<file path="src/rtl/paralelo_serial_if.sv">
// -----------------------------------------------------------------------------
// paralelo_serial_if
// Bus between the word-rate encoder stage and the parallel-to-serial
// transmitter.
//   enb      : clock enable; 0 freezes the transmitter
//   clk10    : divide-by-10 word clock from clks, sampled as data
//   entradas : WIDTH-bit parallel word to transmit
//   salida   : registered serial output, MSB first
// Modports:
//   master : the side feeding words and consuming the serial bit
//   slave  : the transmitter itself
// -----------------------------------------------------------------------------
interface paralelo_serial_if #(
  parameter int WIDTH = 10
);
  logic             enb;
  logic             clk10;
  logic [WIDTH-1:0] entradas;
  logic             salida;

  modport master (
    output enb,
    output clk10,
    output entradas,
    input  salida
  );

  modport slave (
    input  enb,
    input  clk10,
    input  entradas,
    output salida
  );
endinterface

</file>
<file path="src/rtl/paralelo_serial.sv">
// -----------------------------------------------------------------------------
// paralelo_serial
// Parallel-to-serial transmitter. Captures a WIDTH-bit word once per word
// period and shifts it out one bit per clk cycle on salida, MSB first, with
// words sent back-to-back.
//
// Ports:
//   clk : bit clock, all state on its rising edge
//   rst : synchronous active-low reset (priority over enb)
//   bus : paralelo_serial_if.slave (enb, clk10, entradas, salida)
//
// Configuration:
//   PARALELO_SERIAL_CLK10_SYNC_EN - when defined, a rising edge of clk10
//   (seen at an enabled clk edge) forces an immediate load, so the word
//   boundary tracks the clks divider phase. When undefined, clk10 is ignored
//   and the bit counter free-runs.
// -----------------------------------------------------------------------------
module paralelo_serial #(
  parameter int WIDTH = 10
) (
  input  logic              clk,
  input  logic              rst,
  paralelo_serial_if.slave  bus
);

  localparam int             CW   = (WIDTH > 1) ? $clog2(WIDTH) : 1;
  localparam logic [CW-1:0]  LAST = CW'(WIDTH - 1);

  logic [CW-1:0]    contador, contador_d;
  logic [WIDTH-1:0] shreg, shreg_d;
  logic             salida_d;
  logic             load;

`ifdef PARALELO_SERIAL_CLK10_SYNC_EN
  logic clk10_q;

  // A realign (clk10 rising) abandons the word in flight. When it coincides
  // with the natural wrap it is still a single load.
  assign load = (contador == LAST) || (bus.clk10 && !clk10_q);

  always_ff @(posedge clk) begin
    if (!rst) begin
      clk10_q <= 1'b0;
    end else if (bus.enb) begin
      clk10_q <= bus.clk10;
    end
  end
`else
  // clk10 is not part of the datapath in this build.
  logic unused_clk10;
  assign unused_clk10 = bus.clk10;

  assign load = (contador == LAST);
`endif

  // NOTE: every output of this block gets a default first, so no path leaves
  // a signal unassigned and no latch is inferred.
  always_comb begin
    contador_d = contador;
    shreg_d    = shreg;
    salida_d   = bus.salida;
    if (load) begin
      // Bit WIDTH-1 goes straight to the output; the rest wait in shreg.
      salida_d   = bus.entradas[WIDTH-1];
      shreg_d    = {bus.entradas[WIDTH-2:0], 1'b0};
      contador_d = '0;
    end else begin
      salida_d   = shreg[WIDTH-1];
      shreg_d    = shreg << 1;
      contador_d = contador + 1'b1;
    end
  end

  // Reset value of contador is the last index, so the first enabled edge
  // after reset release is a load edge.
  // NOTE: state registers use non-blocking assignments so every register
  // samples the pre-edge values of the others.
  always_ff @(posedge clk) begin
    if (!rst) begin
      contador   <= LAST;
      shreg      <= '0;
      bus.salida <= 1'b0;
    end else if (bus.enb) begin
      contador   <= contador_d;
      shreg      <= shreg_d;
      bus.salida <= salida_d;
    end
  end

endmodule

</file>
<file path="src/flat_wrapper.sv">
// flat-port wrapper written by rule: the top's interface ports become plain ports
module paralelo_serial_flat 
#(
  parameter int WIDTH = 10
)
  (clk, rst, bus_enb, bus_clk10, bus_entradas, bus_salida);
  paralelo_serial_if #(.WIDTH(WIDTH)) bus_i ();
  input  logic clk;
  input  logic rst;
  input wire logic [$bits(bus_i.enb)-1:0] bus_enb;
  input wire logic [$bits(bus_i.clk10)-1:0] bus_clk10;
  input wire logic [$bits(bus_i.entradas)-1:0] bus_entradas;
  output wire logic [$bits(bus_i.salida)-1:0] bus_salida;
  assign bus_i.enb = bus_enb;
  assign bus_i.clk10 = bus_clk10;
  assign bus_i.entradas = bus_entradas;
  assign bus_salida = bus_i.salida;
  paralelo_serial #(.WIDTH(WIDTH)) u_core (.clk(clk), .rst(rst), .bus(bus_i));
endmodule
</file>
<file path="config.mk">
export PLATFORM = ihp-sg13g2
export DESIGN_NAME = paralelo_serial_flat
export DESIGN_NICKNAME = d
export VERILOG_FILES = /design/src/rtl/paralelo_serial_if.sv /design/src/rtl/paralelo_serial.sv /design/src/flat_wrapper.sv
export SDC_FILE = /design/constraint.sdc
export NUM_CORES = 1
export LEC_CHECK = 0
export CORE_MARGIN = 18
export CORE_UTILIZATION = 30
export DETAILED_ROUTE_END_ITERATION = 8
export DONT_BUFFER_PORTS = 1
export HOLD_SLACK_MARGIN = 0.12
export PLACE_DENSITY = 0.52
export SLEW_MARGIN = 15
export SYNTH_ARGS = -nofsm -noshare
export SYNTH_HDL_FRONTEND = slang
export SYNTH_SLANG_ARGS = --single-unit
</file>
<file path="constraint.sdc">
create_clock -name clk -period 0.9 [get_ports clk]
set_clock_uncertainty 0.05 [all_clocks]
set_input_delay 0.18 -clock clk [delete_from_list [all_inputs] [get_ports clk]]
set_output_delay 0.18 -clock clk [all_outputs]
set_load 0.01 [all_outputs]
</file>
== After elaboration in Yosys (flattened, before gate mapping) ==
Cells that the tools add are included.

* Add/subtract/negate cells: 1
* Equality and inequality tests: 1
* Multiplexer cells: 3

{| class="wikitable"
|+ Operator list
! operator !! number
|-
| $mux W10 || 1
|-
| $add A4 B1 Y4 const B || 1
|-
| $eq A4 B4 Y1 const B || 1
|-
| $mux W4 || 1
|-
| $mux W1 || 1
|}

* Register bits after elaboration: 15
* Bits of input ports: 14
* Output and inout bits: 1

== Longest topological paths before layout ==
Gate-level depths: netlist of the first run.

* Depth after elaboration: 2
* Depth in mapped cells: 5
* Depth with buffers taken out: 4

== Worst setup path after synthesis of the first run ==
OpenSTA, ideal clock, no wires.

* Path kind: flip-flop to flip-flop
* Start point: register u_core.contador[3]
* End point: register u_core.bus.salida (netlist name)
* Setup time: 0.123 ns
* Arrival time: 0.705 ns
* Required time: 0.727 ns
* Setup slack: 0.022 ns
* Stages on the path, launching flop included: 6
* Clock period less this slack: 0.878 ns
* Cells stage by stage: dfrbpq_1 -> nor2b_2 -> and2_1 -> buf_8 -> mux2_1 -> a21oi_2

* Word-level cells in the longest chain between the ends: 2

{| class="wikitable"
|+ RTL lines
! what !! RTL line !! RTL
|-
| start: declaration || paralelo_serial.sv:29 || <nowiki>logic [CW-1:0] contador, contador_d;</nowiki>
|-
| start signal: assignment || paralelo_serial.sv:84 || <nowiki>contador <= contador_d;</nowiki>
|-
| $eq A4 B4 Y1 || paralelo_serial.sv:53 || <nowiki>assign load = (contador == LAST);</nowiki>
|-
| $mux W1 || paralelo_serial.sv:62 || <nowiki>if (load) begin</nowiki>
|}

No other way between the ends.
A chain may end at the register's enable or synchronous reset.

== Worst setup path in the final report of the first run ==
* Start point: register u_core.contador[3]
* End point: register u_core.shreg[4]

* Word-level cells in the longest chain between the ends: 2

{| class="wikitable"
|+ RTL lines
! what !! RTL line !! RTL
|-
| $eq A4 B4 Y1 || paralelo_serial.sv:53 ||
|-
| $mux W10 || paralelo_serial.sv:62 ||
|-
| end signal: assignment || paralelo_serial.sv:85 || <nowiki>shreg <= shreg_d;</nowiki>
|-
| end: declaration || paralelo_serial.sv:30 || <nowiki>logic [WIDTH-1:0] shreg, shreg_d;</nowiki>
|}

No other way between the ends.

==> results of run 1 <==
-- synthesized netlist by cell type --
library cell   n  share of area, %
nor2b_2        1              0.87
nand2b_1       1              0.62
a21o_1         1              0.87
xor2_1         1              0.99
inv_1         10               3.7
buf_8          1               1.6
a21oi_2        9               8.9
tiehi          1              0.50
buf_1          3               1.5
nor2b_1        3               1.9
and2_1         1              0.62
mux2_1         9                11
nor2_1         3               1.5
o21ai_1       11               6.8
or2_1          1              0.62
dfrbpq_1      14                47
nor3_1         1              0.62
nand3_1        3               1.9
inv_4          9               6.7
a21oi_1        2               1.2
nand2_1        1              0.50
-- power by group --
group          switching [mW]  internal (mW)
clock network           0.123         0.0674
logic                  0.0790          0.117
registers              0.0146          0.879
-- layout by cell type (no fill, tap or decap), types with 3 or more instances in the layout --
| cell type | count |
|---|---|
| a21oi_2 | 10 |
| buf_1 | 5 |
| buf_2 | 3 |
| dfrbpq_1 | 13 |
| inv_1 | 10 |
| inv_4 | 9 |
| mux2_1 | 9 |
| nand3_1 | 3 |
| nor2_1 | 3 |
| nor2b_1 | 3 |
| o21ai_1 | 11 |
| tiehi | 14 |
-- how the worst max path moves through the flow --
stage / start / end / slack [ps]
2_1_floorplan: u_core.contador[3] / u_core.bus.salida / 20
3_3_place_gp: u_core.contador[3] / u_core.shreg[9] / -20
3_5_place_dp: u_core.contador[3] / u_core.shreg[8] / -30
4_1_cts: u_core.contador[3] / u_core.shreg[6] / -40
5_1_grt: u_core.contador[3] / u_core.shreg[6] / -100
6_report: u_core.contador[3] / u_core.shreg[4] / -30
-- repair_timing --
item                       CTS  global route
resized for setup            2             2
cloned                       0             0
hold endpoints to repair    14            11
setup endpoints to repair    9            10
setup buffers                1             0
pin swaps                    3             5
-- flip-flops by register name, indices dropped and copies added, names as in the netlist --
signal / count
u_core.bus.salida: 1
u_core.shreg: 9
u_core.contador: 4
-- cell families (layout without fill, tap and decap cells) --
kind of cell / Yosys count / count (layout)
AO/OA/AOI/OAI: 23 / 23
XOR/XNOR: 1 / 1
buffers and inverters: 23 / 31
flip-flops: 14 / 14
multiplexers: 9 / 9
other: 1 / 14
AND/OR/NAND/NOR: 15 / 15
-- worst max-delay path: cells and delay by family, from the launching register on --
| family | cells | cell delay [ps] |
|---|---|---|
| AO/OA/AOI/OAI | 1 | 70 |
| flip-flops | 1 | 210 |
| AND/OR/NAND/NOR | 2 | 230 |
| buffers and inverters | 1 | 90 |
| multiplexers | 1 | 170 |
-- layout make-up --
class	instances	area, sq um
tie cells	14	102
multi-input cells	48	579
clock buffers	3	27.2
inverters	19	152
flip-flops and latches	14	688
repair buffers	9	116
fillers	320	3040
-- metal layers --
metal   vias up  routed length [um]
Metal1      313                   -
Metal2      223                1190
Metal3        0                 898
Metal4        0                   0
Metal5        -                   0
-- metrics by stage --
stage / setup WS, ps / instances
after CTS: -37.7 / 107
after global routing: -97.1 / 107
after floorplan: 22.0 / 99
final: -27.3 / 107
after detailed placement: -27.7 / 101
after global placement: -17.1 / 101
==> run summary, run 1 <==
status -> complete, but fails checks
violations in the final reports -> setup timing
Min-Delay Startpoint -> bus_enb
headroom to the max-slew limit -> 95.8%
fraction of final layout cells with drive strength greater than 1 -> 25.2%
number of cell instances on the worst register-to-register path -> 5
total leakage power -> 194 nW
post-route ant nets -> 0
area overhead of the layout relative to synthesis -> 13.8%
worst-case hold path end point -> u_core.shreg[4]
Inserted Clock Buffers -> 3
period utilisation layout -> 103%
class of the most critical hold timing path -> in -> reg
part of the Yosys area used for sequential elements -> 46.9%
total power density per cell area -> 769 mW/mm^2
final critical path time including I/O delays and setup -> 927 ps
standard cell area after detailed placement -> 0.00157 sq mm
clock-pin slew on the worst setup and hold paths -> 80 ps
Die Wd -> 106 um
DIE AREA -> 0.0112 sq mm
setup repair after global routing missed its margin -> true
source-to-sink clock delay at the later pin of the worst-skew pair -> 170 ps
count of nets after finishing -> 123
compound-cell area share of the yosys netlist -> 17.9%
count of H-tree levels built during CTS -> 1
maximum number of pins on one net before global-route repair -> 24
simple-gate portion of the synthesized area -> 9.06%
Slowest-stage cell, CP -> dfrbpq_2
count of port buffers added during placement -> 0
critical register-to-register path startpoint -> u_core.contador[3]
number of endpoints with negative hold slack in the final report -> 0
Max Buffers Root-to-Sink -> 2
maximum cell stage delay along the critical path -> 210 ps
Die Y -> 106 um
area of the core -> 0.00470 sq mm
Most Crowded Layer GR -> Metal2
Arrival @ worst endpoint -> 940 ps
detailed-route vias per instance -> 5.01
number of rows in the core area -> 18
total DRC errors in the routed layout -> 0
total number of tap cells -> 0
number of cells on the worst hold path -> 1
clock root buffer -> buf_2
DRT Pass-1 Iters -> 2
nature of the critical path endpoint -> register
Setup Total Neg Slack -> -167 ps
xor-xnor portion of the synthesized cell area -> 0.993%
total number of vias -> 536
Metal4 GRT Util -> 0%
post-route cell area -> 0.00166 sq mm
Critical Path, Cell by Cell -> nor2b_2 -> and2_2 -> buf_8 -> mux2_1 -> a21oi_2
post-synthesis sequential element count -> 14
post-layout util -> 35.4%
post-route worst setup slack -> -27.3 ps
pin slew with the least headroom to its limit -> 105 ps
number of global-route vias before repair -> 589
Req. time, crit path -> 910 ps
fraction of synthesized area in multiplexers -> 11.2%
cts-stage hold buffer count -> 2
warnings from Yosys -> 1
clock sink count -> 14
register-to-register setup slack -> -30 ps
starting density of the core -> 31.1%
IO Count -> 15
number of design-rule violations left by the first detailed-router iteration -> 22
worst hold margin -> 15.4 ps
CTS tree -> done
first-pass GRT wire length -> 3.50 mm
synthesized area divided by synthesized cell count -> 17.0 sq um
nature of the critical path startpoint -> register
largest driver fanout on the critical path -> 7
post-synthesis instance total -> 86
post-synthesis cell type count -> 21
initial antenna violation count -> 0
Inserted Diodes -> 0
upper clock frequency limit -> 1080 MHz
dominant combinational cell family by area after synthesis -> compound AO/OA/AOI/OAI gates
number of pins exceeding their max-slew limit in the final report -> 0
average wire per standard cell -> 19.5 um
PnR Total Power -> 1.28 mW
gr usage total -> 2.98%
CP Class -> reg -> reg
total half-perimeter wirelength after legalization and detailed placement -> 1.57 mm
synthesized cell area -> 0.00146 sq mm
highest ir drop seen on vdd -> 7.20 mV
Metal2 capacity usage during global routing -> 7.20%
max-cap violation count -> 0
Worst R2R End -> u_core.shreg[4]
number of max-fanout violations in the final report -> 0
Global Route Metal3 Usage -> 4.97%
setup violators final -> 8
final wirelength -> 2.09 mm
GR Overflow Total -> 0
weighted congestion reported at the end of routability-driven placement -> 0.463
(Power assumes the default switching activity.)
==> run 2, diff against run 1 <==
BUFFER_PORTS_ARGS = -buffer_cell sg13g2_buf_2   (was default)
CORE_AREA = 18 18 81 84   (was default)
CORE_MARGIN = default   (was 18)
CORE_UTILIZATION = default   (was 30)
DIE_AREA = 0 0 99 102   (was default)
DONT_BUFFER_PORTS = default   (was 1)
PLACE_DENSITY = 0.66   (was 0.52)
==> run summary, run 2 (synthesized netlist as in run 1, its figures left out) <==
flip-flop count of the largest register, all copies and words added -> 9 (unchanged)
number of endpoints with negative hold slack in the final report -> 0 (unchanged)
post-CTS setup repair buffer count -> 0 (-1)
Biggest register -> u_core.shreg
detailed-route vias per instance -> 4.70 (-6.3%)
number of fillers in the final layout -> 248 (-23%)
number of global-route vias before repair -> 641 (+8.8%)
weighted congestion reported at the end of routability-driven placement -> 0.459 (-1.1%)
Placement Setup Slack -> -23.0 ps (+4.74 ps)
number of design-rule violations left by the first detailed-router iteration -> 23 (+4.5%)
post-route ant nets -> 0 (unchanged)
average wire per standard cell -> 17.2 um (-12%)
total power density per cell area -> 724 mW/mm^2 (-5.8%)
number of rows in the core area -> 17 (-1)
commonest cells after routing, fill and taps aside -> 19 x buf_2, 14 x tiehi, 13 x dfrbpq_1
status -> complete, but fails checks
area overhead of the layout relative to synthesis -> 23.8%
clock sink count -> 14 (unchanged)
number of cells on the worst hold path -> 3 (+2)
total leakage power -> 147 nW (-24%)
nature of the critical path startpoint -> register
Max Buffers Root-to-Sink -> 2 (unchanged)
class of the most critical hold timing path -> in -> reg
pin slew with the least headroom to its limit -> 195 ps (+90.3 ps)
CP Class -> reg -> reg
IO Count -> 15 (unchanged)
PnR Total Power -> 1.31 mW (+2.5%)
maximum number of pins on one net before global-route repair -> 9 (-63%)
registers with the most flip-flops -> u_core.shreg: 9 flops, u_core.contador: 4 flops, u_core.bus.salida: 1 flops
final critical path time including I/O delays and setup -> 924 ps (-3.53 ps)
number of pins exceeding their max-slew limit in the final report -> 0 (unchanged)
area of the core -> 0.00401 sq mm (-15%)
nature of the critical path endpoint -> register
register-to-register setup slack -> -20 ps (about the same)
total number of tap cells -> 0 (unchanged)
Min-Delay Startpoint -> rst
post-route worst setup slack -> -23.8 ps (+3.53 ps)
clock-pin slew on the worst setup and hold paths -> 80 ps (about the same)
number of max-fanout violations in the final report -> 0 (unchanged)
headroom to the max-slew limit -> 92.2% (-3.6 points)
Die Wd -> 99 um (-6.4%)
total DRC errors in the routed layout -> 0 (unchanged)
Inserted Clock Buffers -> 3 (unchanged)
GR Overflow Total -> 0 (unchanged)
initial antenna violation count -> 0 (unchanged)
DIE AREA -> 0.0101 sq mm (-9.8%)
highest ir drop seen on vdd -> 2.93 mV (-59%)
count of port buffers added during placement -> 13 (+13)
fraction of final layout cells with drive strength greater than 1 -> 32.8% (+7.6 points)
number of cell instances on the worst register-to-register path -> 5 (unchanged)
gr usage total -> 3.24% (+0.27 points)
Req. time, crit path -> 910 ps (about the same)
max-cap violation count -> 0 (unchanged)
count of H-tree levels built during CTS -> 1 (unchanged)
critical register-to-register path startpoint -> u_core.contador[3]
DRT Pass-1 Iters -> 4 (+2)
total half-perimeter wirelength after legalization and detailed placement -> 1.71 mm (+8.9%)
Worst R2R End -> u_core.shreg[2]
starting density of the core -> 36.5% (+5.4 points)
Setup Total Neg Slack -> -131 ps (+36.1 ps)
post-layout util -> 45.2% (+9.8 points)
worst-case hold path end point -> u_core.shreg[1]
setup violators final -> 9 (+1)
clock root buffer -> buf_2
count of nets after finishing -> 141 (+15%)
period utilisation layout -> 103% (-0.39 points)
Inserted Diodes -> 0 (unchanged)
first-pass GRT wire length -> 3.51 mm (+0.20%)
CTS tree -> done
total number of vias -> 587 (+9.5%)
upper clock frequency limit -> 1080 MHz (+0.38%)
source-to-sink clock delay at the later pin of the worst-skew pair -> 170 ps (about the same)
violations in the final reports -> setup timing
setup repair after global routing missed its margin -> true
most common library cell in the layout ignoring fill and taps -> buf_2
final wirelength -> 2.15 mm (+3.0%)
Arrival @ worst endpoint -> 930 ps (about the same)
largest driver fanout on the critical path -> 3 (-4)
Die Y -> 102 um (-3.6%)
==> run 2: cell types whose count changed in the layout (fill, tap and decap cells not counted) <==
cell | previous run | this run
a21oi_1 | 1 | 2
a21oi_2 | 10 | 9
buf_1 | 5 | 7
buf_2 | 3 | 19
buf_8 | 2 | 1
dlygate4sd3_1 | 2 | 3
==> run 2: final cells by class <==
cell class                 count  area, sq um  area share [%]
tie                           14          102            5.61
inverter                      19          152            8.42
multi-input combinational     48          573            31.7
sequential                    14          688            38.0
timing repair buffer          27          269            14.8
clock buffer                   3         27.2            1.50
==> run 2: power breakdown <==
| part | internal (mW) | switching (mW) |
|---|---|---|
| registers | 0.879 | 0.0143 |
| clock network | 0.0673 | 0.120 |
| logic | 0.127 | 0.103 |
| total | 1.07 | 0.237 |
==> run 2: stage by stage <==
stage          hold slack [ps]  cells  cell area [sq um]
2_1_floorplan              225     99               1560
3_3_place_gp               240    119               1730
3_5_place_dp               251    119               1730
4_1_cts                    126    123               1780
5_1_grt                    165    125               1810
6_report                   165    125               1810
==> run 2: how the worst max path moves through the flow <==
stage / from / endpoint / slack (ps) / cells past startpoint
6_report: u_core.contador[3] / u_core.shreg[2] / -20 / 5
5_1_grt: u_core.contador[3] / u_core.shreg[2] / -70 / 5
4_1_cts: u_core.contador[3] / u_core.shreg[2] / -40 / 5
3_5_place_dp: u_core.contador[3] / u_core.shreg[2] / -20 / 5
3_3_place_gp: u_core.contador[3] / u_core.shreg[3] / 2 / 5
2_1_floorplan: u_core.contador[3] / u_core.bus.salida / 20 / 5
==> run 2: repair_timing <==
action,in CTS,in global routing
gates resized for setup,1,1
cloned,0,0
endpoints found under the hold margin,1,2
hold buffers,1,2
endpoints found under the setup margin,9,10
==> run 2: critical path: stages (launching register included) <==
cell and delay [ps]:
dfrbpq_1 200, nor2b_2 110, and2_2 120, buf_2 90
mux2_1 170, a21oi_2 70
==> run 2: metal layers <==
metal   vias up  wire length, um  GRT usage (%)
Metal4        0               17              0
Metal2      231             1230           7.76
Metal3        8              909           5.43
Metal5        -                0              0
Metal1      348                -              -
==> run 3, diff against run 2 <==
ABC_AREA = 1   (was default)
PLACE_DENSITY = 0.67   (was 0.66)
==> run summary, run 3 <==
status -> completed
Post-synth top flop -> dfrbpq_1
Biggest register -> u_core.shreg
pin slew with the least headroom to its limit -> 161 ps (-34.1 ps)
register-to-register setup slack -> 60 ps (+80 ps)
fraction of final layout cells with drive strength greater than 1 -> 20.5% (-12 points)
Worst R2R End -> u_core.bus.salida
Metal4 wire length -> 10 um (-41%)
dominant combinational cell family by area after synthesis -> simple AND/OR/NAND/NOR gates
synthesized area divided by synthesized cell count -> 13.5 sq um (-21%)
most common library cell in the layout ignoring fill and taps -> nand2_1
registers with the most flip-flops -> u_core.shreg: 9 flops, u_core.contador: 4 flops, u_core.bus.salida: 1 flops
CP Class -> reg -> reg
post-route Metal2 wirelength -> 1.52 mm (+24%)
simple-gate portion of the synthesized area -> 34.8% (+26 points)
DRT Pass-1 Iters -> 4 (unchanged)
setup violators final -> 0 (-9)
count of nets after finishing -> 167 (+18%)
number of rows in the core area -> 17 (unchanged)
upper clock frequency limit -> 1180 MHz (+9.5%)
fraction of synthesized area in multiplexers -> 0% (-11 points)
starting density of the core -> 37.3% (+0.86 points)
weighted congestion reported at the end of routability-driven placement -> 0.458 (about the same)
gr usage total -> 3.55% (+0.30 points)
largest cells by area after synthesis -> dfrbpq_1 46%, nand2_1 14%, nor2b_1 11%
source of the critical timing path -> u_core.contador[1]
Die Y -> 102 um (unchanged)
total number of tap cells -> 0 (unchanged)
warnings from Yosys -> 1 (unchanged)
nature of the critical path endpoint -> register
portion of total power attributed to combinational logic -> 18.1% (+0.5 points)
PnR Total Power -> 1.35 mW (+2.6%)
Inserted Diodes -> 0 (unchanged)
critical register-to-register path startpoint -> u_core.contador[1]
maximum number of pins on one net before global-route repair -> 9 (unchanged)
Sequential Power Share -> 67.4% (-0.7 points)
Req. time, crit path -> 920 ps (about the same)
most used standard cell by instance count after synthesis -> nand2_1
largest driver fanout on the critical path -> 4 (+1)
internal power component -> 1.08 mW (about the same)
number of cell instances on the worst register-to-register path -> 7 (+2)
fraction of power consumed by the clock network -> 14.5% (+0.2 points)
source-to-sink clock delay at the later pin of the worst-skew pair -> 180 ps (about the same)
post-synthesis instance total -> 111 (+29%)
area of the core -> 0.00401 sq mm (unchanged)
initial antenna violation count -> 0 (unchanged)
part of the Yosys area used for sequential elements -> 45.8% (-1.1 points)
number of pins exceeding their max-slew limit in the final report -> 0 (unchanged)
headroom to the max-slew limit -> 93.6% (+1.4 points)
area overhead of the layout relative to synthesis -> 21.2%
clock sink count -> 14 (unchanged)
count of port buffers added during placement -> 13 (unchanged)
leading area contributor after synthesis -> dfrbpq_1
nature of the critical path startpoint -> register
total number of vias -> 722 (+23%)
final wirelength -> 2.42 mm (+12%)
final critical path time including I/O delays and setup -> 844 ps (-79.8 ps)
xor-xnor portion of the synthesized cell area -> 0% (-0.99 points)
period utilisation layout -> 93.8% (-8.9 points)
Inserted Clock Buffers -> 3 (unchanged)
compound-cell area share of the yosys netlist -> 9.09% (-8.8 points)
share of the synthesized area in the top cell type -> 45.8% (-1.1 points)
number of endpoints with negative hold slack in the final report -> 0 (unchanged)
first-pass GRT wire length -> 4.00 mm (+14%)
Placement Setup Slack -> 58.4 ps (+81.4 ps)
number of fillers in the final layout -> 258 (+4.0%)
number of max-fanout violations in the final report -> 0 (unchanged)
count of H-tree levels built during CTS -> 1 (unchanged)
IO Count -> 15 (unchanged)
flip-flop count of the largest register, all copies and words added -> 9 (unchanged)
total DRC errors in the routed layout -> 0 (unchanged)
total half-perimeter wirelength after legalization and detailed placement -> 1.87 mm (+9.6%)
post-route worst setup slack -> 56.1 ps (+79.8 ps)
total area of multi-input combinational cells -> 657 sq um (+15%)
synthesized cell area -> 0.00150 sq mm (+2.4%)
flip-flop and latch area -> 691 sq um (+0.53%)
detailed-route vias per instance -> 4.78 (+1.8%)
clock root buffer -> buf_2
number of global-route vias before repair -> 756 (+18%)
total power density per cell area -> 742 mW/mm^2 (+2.4%)
GR Overflow Total -> 0 (unchanged)
Metal3 routed WL -> 886 um (-2.5%)
Max Buffers Root-to-Sink -> 2 (unchanged)
total leakage power -> 143 nW (-2.8%)
Arrival @ worst endpoint -> 870 ps (-60 ps)
class of the most critical hold timing path -> in -> reg
average wire per standard cell -> 16.0 um (-7.0%)
max-cap violation count -> 0 (unchanged)
number of design-rule violations left by the first detailed-router iteration -> 29 (+26%)
crit path capture -> u_core.bus.salida
post-synthesis cell type count -> 17 (-19%)
post-route ant nets -> 0 (unchanged)
commonest cells after routing, fill and taps aside -> 28 x nand2_1, 21 x buf_2, 18 x nor2b_1
DIE AREA -> 0.0101 sq mm (unchanged)
post-synthesis sequential element count -> 14 (unchanged)
clock-pin slew on the worst setup and hold paths -> 80 ps (about the same)
Die Wd -> 99 um (unchanged)
CTS tree -> done
most used standard cells in the synthesized netlist -> 28 x nand2_1, 18 x nor2b_1, 14 x dfrbpq_1
net switching power of the design -> 0.271 mW (+14%)
switching power share of the total -> 20.1% (+2.0 points)
highest ir drop seen on vdd -> 6.44 mV (+120%)
-- run 3: cell types whose count changed in the layout (fill, tap and decap cells not counted), moves of 7 or more --
cell and change:
a21oi_1 +9, nand3_1 +7, a21oi_2 -9, o21ai_1 -7, mux2_1 -9, nor2b_1 +15
inv_4 -8, nand2_1 +27
-- run 3: logic make-up after synthesis --
kind of cell           after synthesis
buffers and inverters               18
AND/OR/NAND/NOR                     63
flip-flops                          14
other                                1
AO/OA/AOI/OAI                       15
-- run 3: metal layers --
| metal | vias up | part of all wire [%] | track usage [%] |
|---|---|---|---|
| Metal5 | - | 0 | 0 |
| Metal3 | 6 | 37 | 4.91 |
| Metal4 | 0 | 0.41 | 0 |
| Metal2 | 295 | 63 | 9.78 |
| Metal1 | 421 | - | - |
-- run 3: timing repair --
action | CTS | global route
endpoints found under the hold margin | 1 | 0
setup endpoints to repair | 0 | 10
hold buffers | 1 | 0
gates resized for setup | 0 | 7
setup buffers | 0 | 3
-- run 3: worst min path at each step --
stage	start	end	slack (ps)	cells after the start
floorplan	rst	u_core.contador[0]	200	1
global placement	u_core.shreg[1]	u_core.shreg[1]	260	2
detailed placement	u_core.shreg[1]	u_core.shreg[1]	270	2
CTS	rst	u_core.contador[3]	120	2
global route	rst	u_core.contador[3]	120	2
finish	rst	u_core.contador[3]	120	2
-- run 3: layout make-up --
cell class / instances / share of cell area, %
multi-input combinational: 78 / 36.2
tie: 14 / 5.60
clock buffer: 3 / 1.50
sequential: 14 / 38.1
inverter: 14 / 4.70
timing repair buffer: 28 / 13.9
-- run 3: critical path, stage by stage, from the launching register on --
cell and delay (ps):
dfrbpq_2 230, nor2_2 90, nand2_2 90, buf_2 100, nand2_1 40, nand2_1 50
nor2b_1 60, nor2b_1 30
-- run 3: power by group through the flow --
stage / Combinational (mW) / Clock (mW) / Sequential, mW
2_1_floorplan: 0.165 / 0 / 0.918
3_3_place_gp: 0.221 / 0 / 0.921
3_5_place_dp: 0.224 / 0 / 0.922
4_1_cts: 0.228 / 0.199 / 0.904
5_1_grt: 0.276 / 0.228 / 0.907
6_report: 0.244 / 0.196 / 0.907
-- run 3: per-stage QoR --
stage / TNS [ps] / cell area [sq um] / hold WS, ps / cells / utilization [%]
after floorplan: 0 / 1590 / 195 / 124 / -
after global placement: 0 / 1740 / 261 / 144 / 43.3
after detailed placement: 0 / 1740 / 272 / 144 / 43.3
after CTS: 0 / 1780 / 121 / 148 / 44.4
after global routing: -12.9 / 1810 / 123 / 151 / 45.2
final: 0 / 1810 / 122 / 151 / 45.2
